**config.mk**
```make
export PLATFORM = ihp-sg13g2
export DESIGN_NAME = sdu_uart_rx
export DESIGN_NICKNAME = d
export VERILOG_FILES = /design/src/rtl/sdu_uart_rx.sv
export SDC_FILE = /design/constraint.sdc
export NUM_CORES = 1
export LEC_CHECK = 0
export BUFFER_PORTS_ARGS = -buffer_cell sg13g2_buf_4
export CAP_MARGIN = 0
export CORE_UTILIZATION = 28
export DETAILED_ROUTE_END_ITERATION = 6
export GPL_TIMING_DRIVEN = 0
export PLACE_DENSITY = 0.44
export SKIP_CTS_REPAIR_TIMING = 1
export SLEW_MARGIN = 40
export SYNTH_ARGS = -nofsm -noshare
export SYNTH_HDL_FRONTEND = slang
export SYNTH_SLANG_ARGS = --single-unit
```
**constraint.sdc**
```tcl
create_clock -name clk -period 2.17 [get_ports clk]
set_input_delay 0.3255 -clock clk [delete_from_list [all_inputs] [get_ports clk]]
set_output_delay 0.3255 -clock clk [all_outputs]
set_load 0.005 [all_outputs]
```
**src/rtl/sdu_uart_rx.sv**
```systemverilog
// sdu_uart_rx: serial debug unit receive front end.
// 8N1 UART receiver with 16x oversampling, start-bit glitch rejection,
// framing/overrun detection and a small valid/ready receive FIFO.
// Optional build macro SDU_RX_PARITY_EN: 8E1 framing plus a parity_err pulse.
module sdu_uart_rx #(
  parameter int CLK_FREQ   = 100000000,
  parameter int BAUD       = 9600,
  parameter int FIFO_DEPTH = 4
) (
  input  logic                        clk,
  input  logic                        rstn,
  input  logic                        rxd,
  output logic [7:0]                  rx_data,
  output logic                        rx_valid,
  input  logic                        rx_ready,
  output logic [$clog2(FIFO_DEPTH):0] rx_count,
  output logic                        busy,
  output logic                        frame_err,
`ifdef SDU_RX_PARITY_EN
  output logic                        parity_err,
`endif
  output logic                        overrun
);

  localparam int DIV_RAW = CLK_FREQ / (BAUD * 16);
  localparam int DIV     = (DIV_RAW < 1) ? 1 : DIV_RAW;
  localparam int DW      = (DIV > 1) ? $clog2(DIV) : 1;
  localparam int AW      = $clog2(FIFO_DEPTH);
  localparam int CW      = AW + 1;

  typedef enum logic [2:0] {
    S_IDLE, S_START, S_DATA, S_PARITY, S_STOP, S_WAIT_HIGH
  } state_t;

  state_t        state_q;
  logic [3:0]    tc_q;
  logic [2:0]    bi_q;
  logic [7:0]    shift_q;
  logic          busy_q, frame_err_q;
  logic          sync1_q, sync2_q, rxd_s;
  logic [DW-1:0] div_q;
  logic          tick, samp, push;
`ifdef SDU_RX_PARITY_EN
  logic          par_ok_q, parity_err_q;
`endif

  // Two-flop synchronizer; idles high so reset never looks like a start bit
  always_ff @(posedge clk) begin
    if (!rstn) begin
      sync1_q <= 1'b1;
      sync2_q <= 1'b1;
    end else begin
      sync1_q <= rxd;
      sync2_q <= sync1_q;
    end
  end
  assign rxd_s = sync2_q;

  // Oversample divider, held at zero in IDLE so ticks align to the start edge
  always_ff @(posedge clk) begin
    if (!rstn || state_q == S_IDLE) div_q <= '0;
    else if (tick)                  div_q <= '0;
    else                            div_q <= div_q + 1'b1;
  end
  assign tick = (state_q != S_IDLE) && (div_q == DW'(DIV - 1));
  assign samp = tick && (tc_q == 4'd15);

`ifdef SDU_RX_PARITY_EN
  assign push = (state_q == S_STOP) && samp && rxd_s && par_ok_q;
`else
  assign push = (state_q == S_STOP) && samp && rxd_s;
`endif

  // Receive FSM: start qualification, LSB-first shift, stop/break handling
  always_ff @(posedge clk) begin
    if (!rstn) begin
      state_q      <= S_IDLE;
      tc_q         <= '0;
      bi_q         <= '0;
      shift_q      <= '0;
      busy_q       <= 1'b0;
      frame_err_q  <= 1'b0;
`ifdef SDU_RX_PARITY_EN
      par_ok_q     <= 1'b0;
      parity_err_q <= 1'b0;
`endif
    end else begin
      frame_err_q  <= 1'b0;
`ifdef SDU_RX_PARITY_EN
      parity_err_q <= 1'b0;
`endif
      case (state_q)
        S_IDLE: begin
          if (!rxd_s) begin
            state_q <= S_START;
            tc_q    <= '0;
            busy_q  <= 1'b1;
          end
        end
        S_START: begin
          if (tick) begin
            tc_q <= tc_q + 1'b1;
            if (tc_q == 4'd7) begin
              if (rxd_s) begin
                // start bit did not survive to mid-bit: treat as noise
                state_q <= S_IDLE;
                busy_q  <= 1'b0;
              end else begin
                state_q <= S_DATA;
                bi_q    <= '0;
                tc_q    <= '0;
              end
            end
          end
        end
        S_DATA: begin
          if (tick) begin
            tc_q <= tc_q + 1'b1;
            if (tc_q == 4'd15) begin
              shift_q <= {rxd_s, shift_q[7:1]};
              bi_q    <= bi_q + 1'b1;
`ifdef SDU_RX_PARITY_EN
              if (bi_q == 3'd7) state_q <= S_PARITY;
`else
              if (bi_q == 3'd7) state_q <= S_STOP;
`endif
            end
          end
        end
`ifdef SDU_RX_PARITY_EN
        S_PARITY: begin
          if (tick) begin
            tc_q <= tc_q + 1'b1;
            if (tc_q == 4'd15) begin
              // even parity: data bits plus parity bit must XOR to zero
              par_ok_q     <= ~(^shift_q ^ rxd_s);
              parity_err_q <= ^shift_q ^ rxd_s;
              state_q      <= S_STOP;
            end
          end
        end
`endif
        S_STOP: begin
          if (tick) begin
            tc_q <= tc_q + 1'b1;
            if (tc_q == 4'd15) begin
              if (rxd_s) begin
                state_q <= S_IDLE;
                busy_q  <= 1'b0;
              end else begin
                frame_err_q <= 1'b1;
                state_q     <= S_WAIT_HIGH;
              end
            end
          end
        end
        S_WAIT_HIGH: begin
          // line held low (break): wait for idle before hunting a new start
          if (rxd_s) begin
            state_q <= S_IDLE;
            busy_q  <= 1'b0;
          end
        end
        default: begin
          state_q <= S_IDLE;
          busy_q  <= 1'b0;
        end
      endcase
    end
  end

  assign busy      = busy_q;
  assign frame_err = frame_err_q;
`ifdef SDU_RX_PARITY_EN
  assign parity_err = parity_err_q;
`endif

  // ---------------- receive FIFO ----------------
  logic [7:0]    mem_q [FIFO_DEPTH];
  logic [AW-1:0] rd_q, wr_q;
  logic [CW-1:0] cnt_q, cnt_d;
  logic          overrun_q, full, pop, wr_en;

  assign full     = (cnt_q == CW'(FIFO_DEPTH));
  assign rx_valid = (cnt_q != '0);
  assign pop      = rx_valid && rx_ready;
  // a pop in the same cycle frees the slot, so a full FIFO still accepts
  assign wr_en    = push && (!full || pop);
  assign rx_data  = mem_q[rd_q];
  assign rx_count = cnt_q;
  assign overrun  = overrun_q;

  // Occupancy next-state
  always_comb begin
    cnt_d = cnt_q;
    if (wr_en && !pop)      cnt_d = cnt_q + 1'b1;
    else if (pop && !wr_en) cnt_d = cnt_q - 1'b1;
  end

  // FIFO storage, pointers and overrun pulse
  always_ff @(posedge clk) begin
    if (!rstn) begin
      rd_q      <= '0;
      wr_q      <= '0;
      cnt_q     <= '0;
      overrun_q <= 1'b0;
      for (int i = 0; i < FIFO_DEPTH; i++) mem_q[i] <= '0;
    end else begin
      cnt_q     <= cnt_d;
      overrun_q <= push && full && !pop;
      if (wr_en) begin
        mem_q[wr_q] <= shift_q;
        wr_q        <= wr_q + 1'b1;
      end
      if (pop) rd_q <= rd_q + 1'b1;
    end
  end

endmodule

```
After elaboration in Yosys (flattened, before gate mapping):

Memories as Yosys holds them, arrays and structs flattened. A register that Yosys moved wholly into a read port is not among the register bits.
Cells that the tools add are included.

* flip-flop bits (word level): 40
* bits in writable memories: 32
* bits of input ports: 4
* output and inout port bits: 15
* word-level logic and storage cells: 116
* memories: 1

* add/sub/neg operators: 7
* equal/unequal tests: 20
* mux-type cells: 43
* bitwise operators: 1
* reduce and logical (&&, ||, !) cells: 31

Memory list
* mem_q: depth 4, width 8, rd ports 1, clocked after Yosys merged registers in 1, wr ports 4, line 179 `logic [7:0] mem_q [FIFO_DEPTH];`

Operators by type and width (number)
* two-way mux 3 bit: 17
* two-way mux 4 bit: 5
* != test 2 bit (second input constant): 10
* one-hot mux 3 bit (5 select lines): 1
* == test 3 bit (second input constant): 4
* two-way mux 1 bit: 12
* one-hot mux 4 bit (3 select lines): 1
* AND reduction 6 bit: 2
* adder 10 x 1 -> 10 bit (second input constant): 1
* == test 10 bit (second input constant): 1
* logical AND 1 bit: 10
* AND reduction 9 bit: 1
* nonzero test 3 bit: 3
* two-way mux 2 bit: 4
* two-way mux 8 bit: 1
* AND reduction 4 bit: 2
* OR reduction 8 bit: 1
* adder 3 x 1 -> 3 bit (second input constant): 2
* one-hot mux 3 bit (2 select lines): 1
* one-hot mux 1 bit (5 select lines): 1
* adder 2 x 1 -> 2 bit (second input constant): 2
* adder 4 x 1 -> 4 bit (second input constant): 1
* == test 4 x 3 -> 1 bit (second input constant): 1
* == test 4 bit (second input constant): 1
* other kinds (11): 17

Longest topological paths before layout:

Gate-level depths: netlist (run 1).

* depth in word-level cells: 11
* mapped depth: 8

Worst setup path after synthesis (run 1):

OpenSTA, ideal clock, no wires.

* path type: reg2reg
* start point: reg tc_q[0]
* end point: mem mem_q[2][0]
* data arrival time: 1.350 ns
* required time: 2.048 ns
* path slack: 0.698 ns
* stages on the path, launching flop included: 7
* cells stage by stage: dfrbpq_1 -> nand4_1 -> nand3b_1 -> nor3_2 -> nand2b_2 -> nor4_2 -> mux2_1

RTL lines
* start, declared: line 36 `logic [3:0] tc_q;`
* start signal, assigned: line 102 `tc_q <= tc_q + 1'b1;`
* start signal, assigned: line 118 `tc_q <= tc_q + 1'b1;`
* start signal, assigned: line 145 `tc_q <= tc_q + 1'b1;`
* end, declared: line 179

Worst setup path in the final report (run 1):

* start point: reg tc_q[0]
* end point: reg state_q[2]

* longest elaborated chain between the ends: 3

Ends and longest elaborated chain
* == test 4 x 3 -> 1 bit / == test 4 bit (equally long branches): line 103, 119, 146
* != test 2 bit (no source line)
* AND reduction 9 bit (no source line) (*)
* end signal, assigned: line 106 `state_q <= S_IDLE;`
* end signal, assigned: line 109 `state_q <= S_DATA;`
* end signal, assigned: line 125 `if (bi_q == 3'd7) state_q <= S_STOP;`
* end, declared: line 35 `state_t state_q;`

Mark *: on every way between the ends. The rest lies on a longest branch, timed or not.
A chain may end at the register's enable or synchronous reset.

==> metrics.cfg, run 1 <==
[pwr]
switching_share = 0.166
vdd_drop_max_uv = 3790
seqPwrFrac = 0.514
switchingPower_uw = 608
combPwrFrac = 0.054
intPower_mw = 3.05
p_per_area_nw_per_um2 = 423
p_leak_nw = 1030
clockPowerShare = 0.433

[worst_setup_path]
cp-start-kind = flip-flop
path_buf_inv = 2
regToRegSetupSlack_ps = 300
r2r-end = state_q[2]
reg2reg_from = tc_q[0]
max_stage_delay_ps = 290
critPathArrivalTime_ps = 2030
critPathMaxFanout = 8
critical_path.slowest_cell = nor3_1
path_class = reg2reg
critPathTopFamily = simple AND/OR/NAND/NOR gates
cp_cell_sequence = nand4_1 > nor3_1 > nand4_1 > buf_1 > buf_1 > nor4_1 > nor2_1 > o21ai_1
critPathRequiredTime_ps = 2330
critPathCaptureType = flip-flop
r2r_cells = 8

[global_routing]
grt_pass1_vias = 2943
track_usage = 0.0483
grt_pass1_wl_mm = 19.7
grt_overflow_total = 0
grt_max_degree = 17
antenna_found_initial = 0

[route]
drtIter0Drc = 116
vias = 2804
drtPass1Iterations = 4
wl_per_cell_um = 25.3
drc = 0
routed_via_density = 5.68
wirelength_mm = 12.5
ant_nets = 0

[logic_synthesis]
synthTopCellsByArea = dfrbpq_1 (52%), mux2_1 (11%), and2_1 (5.6%)
synth_warnings = 1
netlist_area_um2 = 6980
avgSynthCellArea_um2 = 19.0
synth_cell_types = 35
ys_seq_elements = 74
synth.most_common_cell = dfrbpq_1
yosysTopAreaCell = dfrbpq_1
synthCells = 368
synth_seq_area_share = 0.520
synth_top_cell_area_share = 0.520
netlist_top_cells_count = dfrbpq_1 (74), and2_1 (43), mux2_1 (42)
yosys_most_used_dff = dfrbpq_1

[sta]
skew_ps = 4.97
hold_violations = 0
worst_pin_slew_ps = 483
drv_fanout = 1
fin_setup_tns_ps = 0
rsz0062_at_grt = false
setup_violations = 0
finalCritPeriodShare = 0.864
max_freq_mhz = 533
finalMaxSlewViolations = 0
finalCriticalPeriod_ps = 1870
slew_headroom = 0.807

[clock_tree]
clk_pin_slew_worst_paths_ps = 30
cts_sinks = 74
clockRootBuffer = buf_8
htree_levels = 4
worstSkewPairLatency_ps = 300
cts_tree = built
cts-buffers-inserted = 17
cts_buffer_depth = 2

[worst_hold_path]
min_from = rxd
whs_path_depth = 2
worstHoldEndpoint = sync1_q
hold_class = in2reg

[die]
fp.dieW_um = 193
io_pins = 19
tap_cells = 0
fp.coreArea_um2 = 24400
die_h_um = 193
start_util = 0.286
dieArea_um2 = 37200
rows = 41

[flow_run]
max_cap_viol_count = 0

[status]
violations = fanout limit
status = finished, violations left

[place]
finalWeightedCongestion = 0.451
dpl.hpwl_mm = 9.07
place_inst = 470
port_buffers = 16

[cells_and_area]
final_cells = 494
nets = 494
n_antenna_cell = 0
drive_above_1_share = 0.0870
area_growth_pct = 23.8

how the worst max path moves through the flow:
stage	startpoint	endpoint	slack (ps)	cells after the start
detailed placement	tc_q[0]	mem_q[2][3]	150	6
global route	tc_q[0]	state_q[2]	90	8
finish	tc_q[0]	state_q[2]	300	8
floorplan	tc_q[0]	mem_q[2][0]	700	6
CTS	tc_q[0]	mem_q[2][0]	140	6
global placement	tc_q[0]	mem_q[2][3]	140	6
metrics by stage:
step | cell area (um2) | power, mW | hold WS, ps | setup slack [ps] | utilization
2_1_floorplan | 7510 | 2.03 | 253 | 698 | -
4_1_cts | 8610 | 3.68 | 179 | 144 | 0.353
3_5_place_dp | 7830 | 2.09 | 259 | 146 | 0.321
3_3_place_gp | 7740 | 2.08 | 265 | 136 | 0.317
5_1_grt | 8640 | 3.77 | 178 | 93.8 | 0.354
6_report | 8640 | 3.66 | 195 | 295 | 0.354
cell type report:
class                      instances  area (um2)
clock inverter                     6        32.7
multi-input combinational        259        3120
sequential                        74        3630
tie                               74         537
buffer                            20         149
clock buffer                      17         749
fill                            1562       15800
inverter                          14        78.0
timing repair buffer              30         350
logic make-up (layout without fill, tap and decap cells):
kind of cell,count (synthesis),in the layout,share of synthesized area
simple gates,163,163,0.219
flops,74,74,0.520
mux,50,50,0.153
buf+inv,34,87,0.0325
compound gates,30,30,0.0419
xor+xnor,16,16,0.0333
other cells,1,74,0.00104
cells in the final DEF (no fill, tap or decap), types with 10 or more instances in the layout:
cell type,count
dfrbpq_1,74
tiehi,74
and2_1,43
mux2_1,42
nor2_1,32
buf_1,31
inv_1,19
nand2_1,16
buf_16,16
buf_4,16
a21oi_1,15
nand4_1,12
nand3_1,12
xnor2_1,10
o21ai_1,10
layer usage:
| metal | up-vias | track usage | routed length (um) |
|---|---|---|---|
| Metal1 | 1526 | - | - |
| Metal2 | 1258 | 0.114 | 6630 |
| Metal3 | 20 | 0.0814 | 5680 |
| Metal4 | 0 | 0.000959 | 185 |
| Metal5 | - | 0 | 0 |
flip-flops by register name, summed over array words and instances, names as in the netlist, named ones only:
name	cells
wr_q	2
tc_q	4
overrun	1
busy	1
bi_q	3
frame_err	1
mem_q	32
sync1_q	1
div_q	10
rx_count	3
rd_q	2
rxd_s	1
shift_q	8
state_q	3
power groups by stage:
stage | sequential, mW | clock [mW] | combinational, mW
global placement | 1.90 | 0 | 0.184
detailed placement | 1.90 | 0 | 0.195
finish | 1.88 | 1.58 | 0.197
floorplan | 1.89 | 0 | 0.140
global route | 1.88 | 1.67 | 0.222
CTS | 1.88 | 1.61 | 0.196
Note: power is estimated with default switching activity, not from simulation.
==> run 2: changes to the inputs <==
--- a/config.mk
+++ b/config.mk
@@ -7,10 +7,10 @@
 export LEC_CHECK = 0
 export BUFFER_PORTS_ARGS = -buffer_cell sg13g2_buf_4
 export CAP_MARGIN = 0
-export CORE_UTILIZATION = 28
+export CORE_UTILIZATION = 40
 export DETAILED_ROUTE_END_ITERATION = 6
-export GPL_TIMING_DRIVEN = 0
-export PLACE_DENSITY = 0.44
+export PLACE_DENSITY = 0.58
+export SETUP_SLACK_MARGIN = 0.4
 export SKIP_CTS_REPAIR_TIMING = 1
 export SLEW_MARGIN = 40
 export SYNTH_ARGS = -nofsm -noshare
==> metrics.cfg, run 2 (synthesis results as in run 1) <==
[clock_tree]
htree_levels = 4  ; unchanged
cts_buffer_depth = 2  ; unchanged
cts-buffers-inserted = 17  ; unchanged
worstSkewPairLatency_ps = 330  ; +30 ps
cts_sinks = 74  ; unchanged
clk_pin_slew_worst_paths_ps = 30  ; about the same
clockRootBuffer = buf_4
cts_tree = built

[cells_and_area]
nFillCells = 955  ; -39%
regMostFlops = mem_q
final_cells = 486  ; -1.6%
register_area_um2 = 3630  ; unchanged
multiInputGateArea_um2 = 3120  ; unchanged
fin_area_um2 = 8240  ; -4.7%
nets = 486  ; -1.6%
reg.largest.list = mem_q x32, div_q x10, shift_q x8
n_antenna_cell = 0  ; unchanged
largest_reg_flops = 32  ; unchanged
final_cell_mix = dfrbpq_1 (74), tiehi (74), and2_1 (43)
area_growth_pct = 18.0
drive_above_1_share = 0.0947  ; +0.00761

[global_routing]
grt_max_degree = 17  ; unchanged
grt_pass1_wl_mm = 18.2  ; -7.8%
antenna_found_initial = 0  ; unchanged
track_usage = 0.0569  ; +0.00857
grt_pass1_vias = 2857  ; -2.9%
grt_overflow_total = 0  ; unchanged

[route]
wl_per_cell_um = 22.6  ; -11%
drc = 0  ; unchanged
drtIter0Drc = 109  ; -6.0%
routed_via_density = 5.60  ; -1.3%
ant_nets = 0  ; unchanged
vias = 2724  ; -2.9%
wirelength_mm = 11.0  ; -12%
drtPass1Iterations = 4  ; unchanged

[sta]
hold_violations = 0  ; unchanged
finalCritPeriodShare = 0.748  ; -0.116
rsz0062_at_grt = false
finalCriticalPeriod_ps = 1620  ; -252 ps
fin_setup_tns_ps = 0  ; unchanged
drv_fanout = 1  ; unchanged
fin_ws_ps = 548  ; +252 ps
setup_violations = 0  ; unchanged
worst_pin_slew_ps = 444  ; -38.5 ps
slew_headroom = 0.823  ; +0.0153
worst_hold_slack_ps = 151  ; -43.4 ps
max_freq_mhz = 616  ; +16%
finalMaxSlewViolations = 0  ; unchanged
skew_ps = 7.78  ; +2.81 ps

[worst_setup_path]
path_class = reg2reg
cp_cell_sequence = nor2_1 > nand4_1 > buf_1 > nor3_2 > nand2b_2 > or4_2 > mux2_1
critical_path.slowest_cell = or4_2
critPathArrivalTime_ps = 1840  ; -190 ps
critPathRequiredTime_ps = 2390  ; +60 ps
cp-start-kind = flip-flop
r2r_cells = 7  ; -1
critPathMaxFanout = 8  ; unchanged
r2r-end = mem_q[0][1]
max_stage_delay_ps = 350  ; +60 ps
regToRegSetupSlack_ps = 550  ; +250 ps
critPathCaptureType = flip-flop
reg2reg_from = div_q[0]

[die]
rows = 34  ; -17%
fp.coreArea_um2 = 16900  ; -31%
fp.dieW_um = 167  ; -13%
die_h_um = 167  ; -13%
io_pins = 19  ; unchanged
tap_cells = 0  ; unchanged
dieArea_um2 = 27900  ; -25%
start_util = 0.413  ; +0.127

[worst_hold_path]
min_from = rxd
whs_path_depth = 2  ; unchanged
hold_class = in2reg
worstHoldEndpoint = sync1_q

[pwr]
p_leak_nw = 583  ; -43%
clockPowerShare = 0.313  ; -0.120
switching_share = 0.167  ; +0.00109
combPwrFrac = 0.060  ; +0.006
intPower_mw = 2.50  ; -18%
seqPwrFrac = 0.627  ; +0.113
vdd_drop_max_uv = 5630  ; +49%
p_per_area_nw_per_um2 = 364  ; -14%
switchingPower_uw = 502  ; -17%

[place]
placed_area_um2 = 7770  ; -0.79%
place_ws_ps = 249  ; +103 ps
dpl.hpwl_mm = 7.91  ; -13%
finalWeightedCongestion = 0.455  ; +0.95%
port_buffers = 18  ; +2
place_inst = 460  ; -2.1%

[flow_run]
max_cap_viol_count = 0  ; unchanged

[status]
status = finished, violations left
violations = fanout limit

==> run 2: critical path: cells and delay by family (launching register included) <==
kind	cells	cell delay [ps]
simple gates	5	920
flops	1	220
buf+inv	1	180
mux	1	180
==> run 2: layer usage <==
layer | GRT usage | vias up | wire (um)
Metal5 | 0 | - | 0
Metal3 | 0.0850 | 28 | 4600
Metal4 | 0 | 0 | 133
Metal2 | 0.150 | 1200 | 6250
Metal1 | - | 1496 | -
==> run 2: how the worst max path moves through the flow <==
stage,to,cells after the start,start
2_1_floorplan,mem_q[2][0],6,tc_q[0]
3_3_place_gp,mem_q[3][0],6,tc_q[0]
3_5_place_dp,mem_q[3][0],6,tc_q[0]
4_1_cts,mem_q[3][0],6,tc_q[0]
5_1_grt,mem_q[0][6],7,div_q[0]
6_report,mem_q[0][1],7,div_q[0]
==> run 2: power groups by stage <==
| stage | clock [mW] | combinational [mW] | sequential (mW) |
|---|---|---|---|
| finish | 0.939 | 0.179 | 1.88 |
| global route | 1.03 | 0.202 | 1.88 |
| CTS | 0.970 | 0.177 | 1.88 |
| detailed placement | 0 | 0.176 | 1.90 |
| global placement | 0 | 0.176 | 1.90 |
| floorplan | 0 | 0.140 | 1.89 |
==> run 2: cell type report <==
cell class	count	area share
Clock buffer	17	0.0476
Timing Repair Buffer	42	0.0551
Tie cell	74	0.0652
Sequential cell	74	0.440
Multi-Input combinational cell	259	0.378
Inverter	14	0.00947
Clock inverter	6	0.00397
==> run 2: per-stage QoR <==
stage                util  power [mW]
finish              0.487        3.00
global route        0.487        3.11
CTS                 0.485        3.03
detailed placement  0.460        2.08
global placement    0.460        2.08
floorplan               -        2.03
==> run 3: changes to the inputs <==
--- a/config.mk
+++ b/config.mk
@@ -9,7 +9,7 @@
 export CAP_MARGIN = 0
 export CORE_UTILIZATION = 40
 export DETAILED_ROUTE_END_ITERATION = 6
-export PLACE_DENSITY = 0.58
+export PLACE_DENSITY = 0.61
 export SETUP_SLACK_MARGIN = 0.4
 export SKIP_CTS_REPAIR_TIMING = 1
 export SLEW_MARGIN = 40
==> constraint.sdc (replaced) <==
create_clock -name clk -period 1.4 [get_ports clk]
set_input_delay 0.21 -clock clk [delete_from_list [all_inputs] [get_ports clk]]
set_output_delay 0.21 -clock clk [all_outputs]
set_load 0.005 [all_outputs]
==> metrics.cfg, run 3 (synthesis results as in run 1) <==
[status]
status = finished, violations left
violations = fanout limit

[clock_tree]
worstSkewPairLatency_ps = 330  ; about the same
cts-buffers-inserted = 17  ; unchanged
clockRootBuffer = buf_4
cts_sinks = 74  ; unchanged
clk_pin_slew_worst_paths_ps = 30  ; about the same
cts_buffer_depth = 2  ; unchanged
htree_levels = 4  ; unchanged
cts_tree = built

[worst_setup_path]
cp-start-kind = flip-flop
critPathArrivalTime_ps = 1560  ; -280 ps
path_class = reg2reg
critical_path.slowest_cell = or4_2
critPathTopFamily = simple AND/OR/NAND/NOR gates
regToRegSetupSlack_ps = 50  ; -500 ps
cp_cell_sequence = nor2b_2 > nand4_1 > buf_4 > nor3_2 > nand2b_2 > or4_2 > mux2_1
critPathCaptureType = flip-flop
path_buf_inv = 1  ; unchanged
max_stage_delay_ps = 320  ; -30 ps
critPathMaxFanout = 8  ; unchanged
critPathRequiredTime_ps = 1610  ; -780 ps

[pwr]
p_leak_nw = 543  ; -6.9%
switching_share = 0.173  ; +0.00557
p_per_area_nw_per_um2 = 543  ; +49%
seqPwrFrac = 0.598  ; -0.029
switchingPower_uw = 842  ; +68%
vdd_drop_max_uv = 9700  ; +72%
combPwrFrac = 0.083  ; +0.023
clockPowerShare = 0.319  ; +0.006
total_power_mw = 4.87  ; +62%
intPower_mw = 4.03  ; +61%

[worst_hold_path]
hold_class = in2reg

[route]
wl_metal2_mm = 6.40  ; +2.5%
routed_via_density = 5.58  ; -0.43%
drc = 0  ; unchanged
vias = 2969  ; +9.0%
route.metal4.wl_um = 194  ; +46%
drtIter0Drc = 110  ; +0.92%
ant_nets = 0  ; unchanged
wirelength_mm = 11.3  ; +2.8%
wl_metal3_mm = 4.67  ; +1.6%
wl_per_cell_um = 21.2  ; -6.1%
drtPass1Iterations = 5  ; +1

[global_routing]
grt_max_degree = 17  ; unchanged
grt_pass1_wl_mm = 18.4  ; +1.3%
grt_pass1_vias = 2942  ; +3.0%
grt_overflow_total = 0  ; unchanged
antenna_found_initial = 0  ; unchanged
track_usage = 0.0574  ; +0.000495

[cells_and_area]
final_core_util = 0.531  ; +0.0435
area_growth_pct = 28.6
nFillCells = 951  ; -0.42%
nets = 523  ; +7.6%
largest_reg_flops = 32  ; unchanged
drive_above_1_share = 0.211  ; +0.116
reg.largest.list = mem_q x32, div_q x10, shift_q x8
final_cell_mix = tiehi (74), dfrbpq_1 (61), mux2_1 (42), and2_1 (42), buf_1 (42)
n_antenna_cell = 0  ; unchanged
regMostFlops = mem_q
layout_commonest_cell = tiehi

[sta]
setup_violations = 0  ; unchanged
drv_fanout = 1  ; unchanged
slew_headroom = 0.904  ; +0.0810
finalMaxSlewViolations = 0  ; unchanged
hold_violations = 0  ; unchanged
rsz0062_at_grt = true
finalCritPeriodShare = 0.963  ; +0.216
finalCriticalPeriod_ps = 1350  ; -274 ps
max_freq_mhz = 742  ; +20%
fin_ws_ps = 51.4  ; -496 ps
skew_ps = 4.84  ; -2.94 ps
worst_pin_slew_ps = 241  ; -203 ps
worst_hold_slack_ps = 38.9  ; -112 ps

[flow_run]
max_cap_viol_count = 0  ; unchanged

[die]
rows = 34  ; unchanged
start_util = 0.413  ; unchanged
fp.dieW_um = 167  ; unchanged
die_h_um = 167  ; unchanged
fp.coreArea_um2 = 16900  ; unchanged
io_pins = 19  ; unchanged
dieArea_um2 = 27900  ; unchanged
tap_cells = 0  ; unchanged

[place]
finalWeightedCongestion = 0.455  ; -0.11%
place_ws_ps = 15.0  ; -234 ps
dpl.hpwl_mm = 8.02  ; +1.4%
port_buffers = 18  ; unchanged

-- run 3: cell count changes in the layout (fill, tap and decap cells not counted), moves of 3 or more --
cell and delta:
nor2_1 -12, nor2_2 +12, nor2b_1 -3, nor3_2 +4, buf_1 +22, nor2b_2 +3
nor3_1 -4, dfrbpq_2 +13, buf_8 +10, dfrbpq_1 -13, buf_2 +9, buf_4 +4
-- run 3: through the flow --
step	setup TNS, ps	instances	cell area, um2
after detailed placement	0	476	7990
after global routing	-422	532	8970
after floorplan	-401	441	7570
after global placement	-1.48	476	7990
after CTS	-0.806	508	8480
final	0	532	8970
-- run 3: path summary, 6_finish.rpt --
check / start / endpoint / depth (start not counted)
min reg2reg: sync1_q / rxd_s / 1
max: div_q[9] / mem_q[0][2] / 7
max reg2reg: div_q[9] / mem_q[0][2] / 7
min: rxd / sync1_q / 2
-- run 3: power groups by stage --
| stage | clock (mW) | combinational, mW | sequential (mW) |
|---|---|---|---|
| 6_report | 1.55 | 0.405 | 2.91 |
| 5_1_grt | 1.69 | 0.448 | 2.91 |
| 4_1_cts | 1.59 | 0.306 | 2.91 |
| 3_5_place_dp | 0 | 0.304 | 2.94 |
| 3_3_place_gp | 0 | 0.303 | 2.94 |
| 2_1_floorplan | 0 | 0.225 | 2.94 |
-- run 3: cell type report --
type	count	area [um2]	share of cell area
sequential	74	3650	0.407
multi-input combinational	259	3240	0.362
timing repair buffer	79	969	0.108
tie	74	537	0.0599
clock buffer	26	457	0.0510
inverter	14	81.6	0.00910
clock inverter	6	32.7	0.00364
-- run 3: worst reg2reg max path, stage delays in order, from the launching register on --
cell	delay (ps)
dfrbpq_2	180
nor2b_2	100
nand4_1	130
buf_4	120
nor3_2	120
nand2b_2	90
or4_2	320
mux2_1	170
-- run 3: layer usage --
metal	part of all wire	GRT usage
Metal2	0.57	0.150
Metal4	0.017	0
Metal3	0.41	0.0874
Metal5	0.0017	0
